[src/rtl/ls_ex.sv]
// Load/store execution unit: runs one memory access at a time and broadcasts
// extended load results on the LS CDB. Optional feature macro: LS_EX_MISALIGN_CHECK_EN.
`timescale 1ns/1ps
module ls_ex #(
    parameter int ADDR_W   = 32,
    parameter int DATA_W   = 32,
    parameter int ROB_ID_W = 4,
    parameter int OPENUM_W = 6,
    parameter logic [OPENUM_W-1:0] OPENUM_LB  = OPENUM_W'(11),
    parameter logic [OPENUM_W-1:0] OPENUM_LH  = OPENUM_W'(12),
    parameter logic [OPENUM_W-1:0] OPENUM_LW  = OPENUM_W'(13),
    parameter logic [OPENUM_W-1:0] OPENUM_LBU = OPENUM_W'(14),
    parameter logic [OPENUM_W-1:0] OPENUM_LHU = OPENUM_W'(15),
    parameter logic [OPENUM_W-1:0] OPENUM_SB  = OPENUM_W'(16),
    parameter logic [OPENUM_W-1:0] OPENUM_SH  = OPENUM_W'(17),
    parameter logic [OPENUM_W-1:0] OPENUM_SW  = OPENUM_W'(18)
) (
    input  logic                clk,
    input  logic                rst,
    input  logic                ena_from_lsb,
    input  logic [OPENUM_W-1:0] openum_from_lsb,
    input  logic [ADDR_W-1:0]   mem_addr_from_lsb,
    input  logic [DATA_W-1:0]   store_value_from_lsb,
    input  logic [ROB_ID_W-1:0] rob_id_from_lsb,
    output logic                busy_to_lsb,
    output logic                ena_to_memctrl,
    output logic                rw_flag_to_memctrl,
    output logic [ADDR_W-1:0]   addr_to_memctrl,
    output logic [2:0]          size_to_memctrl,
    output logic [DATA_W-1:0]   data_to_memctrl,
    input  logic                ok_flag_from_memctrl,
    input  logic [DATA_W-1:0]   data_from_memctrl,
    input  logic                commit_jump_flag_from_rob,
    output logic                valid_to_cdb,
    output logic [ROB_ID_W-1:0] rob_id_to_cdb,
    output logic [DATA_W-1:0]   result_to_cdb,
    output logic                misalign_flag
);

    typedef enum logic {IDLE, WAIT_MEM} state_e;

    function automatic logic is_load(input logic [OPENUM_W-1:0] op);
        return (op == OPENUM_LB) || (op == OPENUM_LH) || (op == OPENUM_LW) ||
               (op == OPENUM_LBU) || (op == OPENUM_LHU);
    endfunction

    function automatic logic [2:0] op_bytes(input logic [OPENUM_W-1:0] op);
        if (op == OPENUM_LB || op == OPENUM_LBU || op == OPENUM_SB)
            return 3'd1;
        else if (op == OPENUM_LH || op == OPENUM_LHU || op == OPENUM_SH)
            return 3'd2;
        else
            return 3'd4;
    endfunction

    function automatic logic [DATA_W-1:0] size_mask(input logic [DATA_W-1:0] v,
                                                    input logic [2:0] sz);
        case (sz)
            3'd1:    return {{(DATA_W-8){1'b0}}, v[7:0]};
            3'd2:    return {{(DATA_W-16){1'b0}}, v[15:0]};
            default: return v;
        endcase
    endfunction

    function automatic logic [DATA_W-1:0] extend(input logic [OPENUM_W-1:0] op,
                                                 input logic [DATA_W-1:0] d);
        if (op == OPENUM_LB)
            return {{(DATA_W-8){d[7]}}, d[7:0]};
        else if (op == OPENUM_LH)
            return {{(DATA_W-16){d[15]}}, d[15:0]};
        else if (op == OPENUM_LBU)
            return {{(DATA_W-8){1'b0}}, d[7:0]};
        else if (op == OPENUM_LHU)
            return {{(DATA_W-16){1'b0}}, d[15:0]};
        else
            return d;
    endfunction

    state_e                state_q;
    logic [OPENUM_W-1:0]   op_q;
    logic [ROB_ID_W-1:0]   rob_id_q;
    logic                  mis_q;
    logic                  drop_q;
    logic                  mem_ena_q;
    logic                  rw_q;
    logic [ADDR_W-1:0]     mem_addr_q;
    logic [2:0]            size_q;
    logic [DATA_W-1:0]     mem_data_q;
    logic                  valid_q;
    logic [ROB_ID_W-1:0]   cdb_rob_q;
    logic [DATA_W-1:0]     result_q;
    logic                  misalign_q;

    logic                  in_load;
    logic [2:0]            in_bytes;
    logic                  in_mis;
    logic                  q_load;
    logic                  flush_drop;

    assign in_load    = is_load(openum_from_lsb);
    assign in_bytes   = op_bytes(openum_from_lsb);
    assign q_load     = is_load(op_q);
    // A flush seen in the completing cycle suppresses the result just like an earlier one.
    assign flush_drop = drop_q || commit_jump_flag_from_rob;

`ifdef LS_EX_MISALIGN_CHECK_EN
    assign in_mis = ((in_bytes == 3'd2) && mem_addr_from_lsb[0]) ||
                    ((in_bytes == 3'd4) && (mem_addr_from_lsb[1:0] != 2'b00));
`else
    assign in_mis = 1'b0;
`endif

    // Combinational so the buffer sees busy in the same cycle it issues.
    assign busy_to_lsb = (state_q != IDLE) || ena_from_lsb;

    // NOTE: every register, including the latched request, is reset so all outputs read 0 during reset.
    always_ff @(posedge clk or negedge rst) begin
        if (!rst) begin
            state_q    <= IDLE;
            op_q       <= '0;
            rob_id_q   <= '0;
            mis_q      <= 1'b0;
            drop_q     <= 1'b0;
            mem_ena_q  <= 1'b0;
            rw_q       <= 1'b0;
            mem_addr_q <= '0;
            size_q     <= '0;
            mem_data_q <= '0;
            valid_q    <= 1'b0;
            cdb_rob_q  <= '0;
            result_q   <= '0;
            misalign_q <= 1'b0;
        end else begin
            // NOTE: non-blocking throughout, so every branch reads the pre-edge state.
            valid_q    <= 1'b0;
            misalign_q <= 1'b0;
            case (state_q)
                IDLE: begin
                    if (ena_from_lsb && !(in_load && commit_jump_flag_from_rob)) begin
                        op_q       <= openum_from_lsb;
                        rob_id_q   <= rob_id_from_lsb;
                        mis_q      <= in_mis;
                        drop_q     <= 1'b0;
                        mem_ena_q  <= !in_mis;
                        rw_q       <= !in_load;
                        mem_addr_q <= mem_addr_from_lsb;
                        size_q     <= in_bytes;
                        mem_data_q <= in_load ? '0 : size_mask(store_value_from_lsb, in_bytes);
                        misalign_q <= in_mis;
                        state_q    <= WAIT_MEM;
                    end
                end
                WAIT_MEM: begin
                    if (mis_q || ok_flag_from_memctrl) begin
                        state_q   <= IDLE;
                        mem_ena_q <= 1'b0;
                        drop_q    <= 1'b0;
                        if (q_load && !flush_drop) begin
                            valid_q   <= 1'b1;
                            cdb_rob_q <= rob_id_q;
                            result_q  <= mis_q ? '0 : extend(op_q, data_from_memctrl);
                        end
                    end else if (commit_jump_flag_from_rob && q_load) begin
                        drop_q <= 1'b1;
                    end
                end
                default: state_q <= IDLE;
            endcase
        end
    end

    assign ena_to_memctrl     = mem_ena_q;
    assign rw_flag_to_memctrl = rw_q;
    assign addr_to_memctrl    = mem_addr_q;
    assign size_to_memctrl    = size_q;
    assign data_to_memctrl    = mem_data_q;
    assign valid_to_cdb       = valid_q;
    assign rob_id_to_cdb      = cdb_rob_q;
    assign result_to_cdb      = result_q;
    assign misalign_flag      = misalign_q;

endmodule

[config.mk]
export PLATFORM = ihp-sg13g2
export DESIGN_NAME = ls_ex
export DESIGN_NICKNAME = d
export VERILOG_FILES = /design/src/rtl/ls_ex.sv
export SDC_FILE = /design/constraint.sdc
export NUM_CORES = 1
export LEC_CHECK = 0
export ABC_AREA = 1
export BUFFER_PORTS_ARGS = -buffer_cell sg13g2_buf_2
export CORE_UTILIZATION = 35
export DETAILED_ROUTE_END_ITERATION = 8
export PLACE_DENSITY_LB_ADDON = 0.25
export SLEW_MARGIN = 20
export SYNTH_ARGS = -nofsm -noshare
export SYNTH_HDL_FRONTEND = slang
export SYNTH_SLANG_ARGS = --single-unit
[constraint.sdc]
create_clock -name clk -period 1.1 [get_ports clk]
set_input_delay 0.33 -clock clk [delete_from_list [all_inputs] [get_ports clk]]
set_output_delay 0.33 -clock clk [all_outputs]
set_load 0.005 [all_outputs]
Word-level counts from Yosys, hierarchy flattened
Index checks and enable logic that the tools add are counted.

word-level totals
  register bits = 118
  bits of input ports = 111
  output and inout bits = 108
  word-level logic and storage cells = 76

operators by class
  eq/ne operators = 17
  mux-type cells = 21
  bitwise logic cells = 1
  reduce and logical (&&, ||, !) cells = 25

operators by type and width
  cell                  number
  $mux W32              5
  $pmux W32 S2          1
  $eq A6 B4 Y1 const B  10
  $logic_or A1 B1 Y1    14
  $eq A6 B5 Y1 const B  2
  $mux W1               10
  $mux W3               2
  $pmux W1 S2           3
  $reduce_and A2 Y1     3
  $logic_and A1 B1 Y1   4
  $eq A3 B1 Y1 const B  1
  $eq A3 B2 Y1 const B  1
  $logic_not A1 Y1      3
  $ne A3 B1 Y1 const B  1
  $reduce_and A3 Y1     1
  $ne A2 B1 Y1 const B  1
  $ne A2 B2 Y1 const B  1
  $not A1 Y1            1

Logic depth before layout (Yosys ltp)
Gate-level depths: netlist of the first run.

  depth in word-level cells = 10
  mapped depth = 11
  mapped depth without buffers = 9

Least setup slack after synthesis of the first run
Ideal clock, no wire load.

  path kind = input port to flip-flop
  start = in openum_from_lsb[3]
  end = reg mem_data_q[24] (netlist: data_to_memctrl[24])
  setup time = 0.117 ns
  data arrival time = 1.054 ns
  data required time = 0.983 ns
  slack = -0.071 ns
  stages = 10
  buffers on the path = 2
  path through = inv_1 -> nor2_1 -> nand3_1 -> nand3_1 -> nand2_2 -> nor2b_1 -> buf_4 -> buf_4 -> nand3_1 -> nand2_1

between the ends
  word-level cells in the longest chain between the ends = 9
  elaborated cells on any way between the ends = 25

RTL lines
  item                                                  line  text
  start, declared                                       21    input logic [OPENUM_W-1:0] openum_from_lsb,
  branches (longest 9 deep; another with $pmux W32 S2)  --
  end signal, assigned                                  148   mem_data_q <= in_load ? '0 : size_mask(store_value_from_lsb, in_bytes);
  end, declared                                         88    logic [DATA_W-1:0] mem_data_q;

Several ways; the timed one is not identified.
A chain may end at the register's enable or synchronous reset.

Worst setup path in the final report of the first run
  start = reg op_q[3]
  end = reg result_q[26] (netlist: result_to_cdb[26])

between the ends
  word-level cells in the longest chain between the ends = 7
  elaborated cells on any way between the ends = 15

RTL lines
  item                                line        text
  start, declared                     80          logic [OPENUM_W-1:0] op_q;
  start signal, assigned              140         op_q <= openum_from_lsb;
  $eq A6 B4 Y1 (on tied branches)     43, 67, 69
  $logic_or A1 B1 Y1 (3 in a row)     43          return (op == OPENUM_LB) || (op == OPENUM_LH) || (op == OPENUM_LW) ||
  $logic_or A1 B1 Y1                  44          (op == OPENUM_LBU) || (op == OPENUM_LHU);
  $logic_and A1 B1 Y1                 158         if (q_load && !flush_drop) begin
  $reduce_and A3 Y1 (no source line)  --
  end signal, assigned                161         result_q <= mis_q ? '0 : extend(op_q, data_from_memctrl);
  end, declared                       91          logic [DATA_W-1:0] result_q;

Several ways; a longest one is shown, not always the timed one.

==> reports/summary.txt, run 1 <==
Status: finished, violations left
Failing checks: fanout limit, setup timing
Worst reg-to-reg setup slack: -0.008 ns
CTS tree: built
CTS max path bufs: 3
Floorplan row count: 43
Placer congestion estimate: 0.579
Yosys reg bits: 118
Hold Fails Final Rpt: 0
Clock skew: 0.00375 ns
Layout cell share with drive strength beyond 1: 0.452
Starting density of the core: 0.357
Pins over their slew limit: 0
Cts bufs inserted: 49
Cell Pwr Density: 1170 nW/um2
Initial antenna violation count: 0
Area leader, netlist: dfrbpq_1
Syn-to-layout area delta: 52.0%
Top post-synthesis cells by area: dfrbpq_1 (61%), nand2_1 (8.2%), mux2_1 (7.6%), nand3_1 (4.2%), o21ai_1 (3.0%)
Register area share after synthesis: 0.608
Dpl cells: 812
Pins over their fanout limit: 1
ANT cells: 0
Top_reg_cell synth: dfrbpq_1
Setup TNS: -0.0125 ns
DRT antenna net count: 0
Worst Path Required: 1.34 ns
Number of global-route vias before repair: 5155
CP Launch Type: flop
Full die area: 39900 um2
Post-Syn Area: 9510 um2
Syn avg cell area: 18.6 um2
Post-Syn Instances: 511
Final setup margin: -0.00817 ns
Worst Hold Class: in -> reg
Post-DP HPWL: 18100 um
# DRC: 0
Hold-fix buffers at CTS: 0
Arrival time worst endpoint: 1.35 ns
Critical path peak fanout: 8
Global route overflow: 0
Clk slew on worst S/H paths: 0.02 ns
Non-Filler Instances: 880
First drt pass iteration count: 4
Die Y: 200 um
Max VDD drop: 9600 uV
Leakage power: 0.899 uW
Critical path endpoint category: flop
Synth top area share: 0.608
IO buf count: 217
# setup viols final: 2
Die X-Extent: 200 um
Number of H-tree levels: 5
All-Layer GR Usage: 0.0752
Drt wl/cell: 25.9 um
Tapcells: 0
Yosys cell types: 24
Post-Route WL: 22800 um
Total vias in the final route: 4524
Ports: 219
Synth top cells by count: dfrbpq_1 (118), nand2_1 (108), inv_1 (44), nand3_1 (44), mux2_1 (40)
1st-iter DRT viols: 184
Period utilisation layout: 1.01
Max-Cap Viols: 0
Achievable Freq: 902 MHz
Routed vias/inst: 5.14
Worst hold slack: 0.128 ns
CORE AREA: 26700 um2
Syn nets: 622
Skew-Pair Late Insertion Delay: 0.37 ns
Yosys warnings: 1
RSZ-0062 raised after global routing: true
Nets: 983
Most frequent cell after synthesis: dfrbpq_1
Clk root buf: buf_8
Final min period: 1.11 ns
Global-route wire length before repair: 34400 um
Worst Max-Slew Pin Slew: 0.185 ns
TritonCTS Sinks: 118
Largest net degree at the start of global routing: 17
Setup CP Type: reg -> reg
Slew Limit Headroom: 0.926
## critical path, cell delays in order (launching register included)
cell and delay [ns]:
dfrbpq_1 0.18, inv_2 0.03, nor3_2 0.08, buf_2 0.10, nand2_2 0.06, nor2_2 0.09
nand3_1 0.13, buf_4 0.14, nand2_1 0.05, nand2_1 0.07, a21oi_2 0.06
## cell usage in the layout (no fill, tap or decap), types with 3 or more instances in the layout
cell	n
nand2_1	77
nor2_1	21
dfrbpq_1	117
nand2_2	34
buf_2	235
a21oi_1	7
mux2_1	40
buf_16	19
nor2b_1	20
nor3_2	3
buf_4	13
buf_1	61
nand3_1	44
inv_1	50
a21oi_2	16
a22oi_1	8
o21ai_1	31
buf_8	61
nor2_2	7
inv_2	4
## power breakdown
| group | internal [uW] | switching, uW | total [uW] |
|---|---|---|---|
| clock | 4330 | 1660 | 5990 |
| combinational | 1640 | 1220 | 2860 |
| sequential | 7630 | 460 | 8090 |
| total | 13600 | 3340 | 16900 |
## repair_timing
action,CTS,global route
gates resized for setup,24,40
endpoints found under the setup margin,29,54
pin swaps,4,13
setup buffers,3,8
## state kept, by name, summed over array words and instances (netlist names), 3 cells and up
signal,count
addr_to_memctrl,32
data_to_memctrl,32
op_q,6
result_to_cdb,32
rob_id_q,4
rob_id_to_cdb,4
size_to_memctrl,3
## metal layers
layer   routed length, um  global-route usage
Metal4                 94                   0
Metal2              11700               0.170
Metal5                  0                   0
Metal3              11000               0.133
## final timing paths
path                                      endpoint               start  cells after the start
worst max-delay path             result_to_cdb[26]             op_q[3]                     10
worst min-delay path                   rob_id_q[2]  rob_id_from_lsb[2]                      3
worst max register to register   result_to_cdb[26]             op_q[3]                     10
worst min register to register  data_to_memctrl[0]  data_to_memctrl[0]                      2
max in group asynchronous       data_to_memctrl[5]                 rst                      3
min in group asynchronous         rob_id_to_cdb[1]                 rst                      2
## area by class of cell
type	count	area [um2]
fill	1446	12200
sequential	118	5780
timing repair buffer	340	3560
multi-input combinational	314	3240
clock buffer	49	1500
inverter	48	305
clock inverter	10	54.4
tie	1	7.26
## through the flow
step	power, uW	utilization	instance area, um2	worst slack (ns)
floorplan	9220	-	9650	-0.0450
global placement	10900	0.468	12500	-0.198
detailed placement	10900	0.468	12500	-0.249
CTS	17000	0.531	14200	-0.0334
global route	17700	0.542	14500	-0.0945
finish	16900	0.542	14500	-0.00817
## cell families after synthesis
group / Yosys count / synth area share
multiplexers: 40 / 0.0763
other: 1 / 0.000763
AND/OR/NAND/NOR: 211 / 0.178
AO/OA/AOI/OAI: 63 / 0.0688
flip-flops: 118 / 0.608
buffers and inverters: 78 / 0.0687
(Power assumes the default switching activity.)
==> run 2, diff against run 1 <==
- SKIP_CTS_REPAIR_TIMING: not set -> 1
==> reports/summary.txt, run 2 (synthesis gave the netlist of run 1 again) <==
Failing checks: fanout limit, setup timing
Cell Pwr Density: 1170 nW/um2
Global-route wire length before repair: 34300 um
IO buf count: 217
Die Y: 200 um
Setup CP Type: reg -> reg
Most used cell, CP: buf_2
Post-DP HPWL: 18100 um
Tapcells: 0
Full die area: 39900 um2
Cts bufs inserted: 49
Most frequent cells in the layout: buf_2 (239), dfrbpq_1 (117), nand2_1 (77)
Routed vias/inst: 5.16
Combined area of the multi-input logic cells: 3240 um2
Final setup margin: -0.0407 ns
CTS max path bufs: 3
Critical path peak fanout: 3
Commonest non-fill, non-tap cell in the layout: buf_2
Dpl cells: 812
Reg2Reg Depth: 10
Achievable Freq: 877 MHz
Skew-Pair Late Insertion Delay: 0.37 ns
Placer congestion estimate: 0.579
Slew Limit Headroom: 0.927
Pwr Total: 16900 uW
Leakage power: 0.895 uW
Worst Setup SP: op_q[3]
Worst reg-to-reg setup slack: -0.04 ns
Clk slew on worst S/H paths: 0.02 ns
Setup TNS: -0.450 ns
Metal2 GRT Util: 0.171
CORE AREA: 26700 um2
TritonCTS Sinks: 118
Ports: 219
Drt wl/cell: 25.9 um
Worst path depth: 10
DRT antenna net count: 0
Critical Path End: result_to_cdb[20]
Number of H-tree levels: 5
First drt pass iteration count: 4
Initial antenna violation count: 0
Worst Max-Slew Pin Slew: 0.184 ns
Number of global-route vias before repair: 5137
Layout cell share with drive strength beyond 1: 0.452
# DRC: 0
Nets: 986
Syn-to-layout area delta: 52.1%
Largest net degree at the start of global routing: 17
Crit-path slowest cell: dfrbpq_1
All-Layer GR Usage: 0.0752
Worst Hold Class: in -> reg
Non-Filler Instances: 883
Critical path endpoint category: flop
Max VDD drop: 9640 uV
Period utilisation layout: 1.04
Reg-to-Reg Start: op_q[3]
Clk root buf: buf_8
Hold Fails Final Rpt: 0
GR Util Metal3: 0.133
CP top delay family: simple AND/OR/NAND/NOR gates
Pins over their slew limit: 0
Global route overflow: 0
Total vias in the final route: 4552
Fill cells: 1456
1st-iter DRT viols: 168
GRT Metal4 Usage: 0
CTS tree: built
Pins over their fanout limit: 1
Arrival time worst endpoint: 1.39 ns
FF-to-FF End: result_to_cdb[20]
Clock skew: 0.00424 ns
Worst Path Required: 1.34 ns
ANT cells: 0
CP Launch Type: flop
Worst hold slack: 0.128 ns
CP Cell Sequence: inv_2 -> nor3_2 -> nand4_1 -> buf_2 -> nand2_2 -> nand2_2 -> nor2_2 -> buf_2 -> buf_2 -> a21oi_2
Max-Cap Viols: 0
Starting density of the core: 0.357
Dpl ws: -0.249 ns
# setup viols final: 24
RSZ-0062 raised after global routing: true
Floorplan row count: 43
WP buf/inv: 4
Die X-Extent: 200 um
Grt peak-use layer: Metal2
Post-Route WL: 22800 um
Reg area: 5780 um2
Largest stage delay on the critical path: 0.18 ns
Status: finished, violations left
Final min period: 1.14 ns
==> run 2: tightest hold or removal path: stages <==
cell	delay [ns]
buf_2	0.06
nand2_1	0.03
o21ai_1	0.04
==> run 2: where the power goes <==
| part | internal (uW) | switching, uW | total [uW] |
|---|---|---|---|
| sequential | 7640 | 464 | 8100 |
| clock | 4330 | 1660 | 5980 |
| combinational | 1640 | 1220 | 2860 |
==> run 2: how the worst min path moves through the flow <==
stage	startpoint	endpoint	slack, ns	depth (start not counted)
floorplan	size_to_memctrl[1]	size_to_memctrl[1]	0.27	2
global placement	data_to_memctrl[6]	data_to_memctrl[6]	0.28	2
detailed placement	data_to_memctrl[4]	data_to_memctrl[4]	0.28	2
CTS	rob_id_from_lsb[2]	rob_id_q[2]	0.11	3
global route	store_value_from_lsb[13]	data_to_memctrl[13]	0.10	3
finish	rob_id_from_lsb[2]	rob_id_q[2]	0.13	3
==> run 2: cell type report <==
type,instances,share of cell area
Sequential cell,118,0.400
Timing Repair Buffer,343,0.247
Multi-Input combinational cell,314,0.224
Clock buffer,49,0.104
Inverter,48,0.0211
Clock inverter,10,0.00376
Tie cell,1,0.000502
==> run 2: stage by stage <==
| step | utilization | instance area [um2] |
|---|---|---|
| 2_1_floorplan | - | 9650 |
| 3_3_place_gp | 0.468 | 12500 |
| 3_5_place_dp | 0.468 | 12500 |
| 4_1_cts | 0.526 | 14000 |
| 5_1_grt | 0.542 | 14500 |
| 6_report | 0.542 | 14500 |
==> run 2: per-layer routing <==
metal,routed length [um],vias up,share of wire
Metal3,11000,25,0.48
Metal2,11700,2027,0.51
Metal1,-,2500,-
Metal4,131,0,0.0057
Metal5,0,-,0
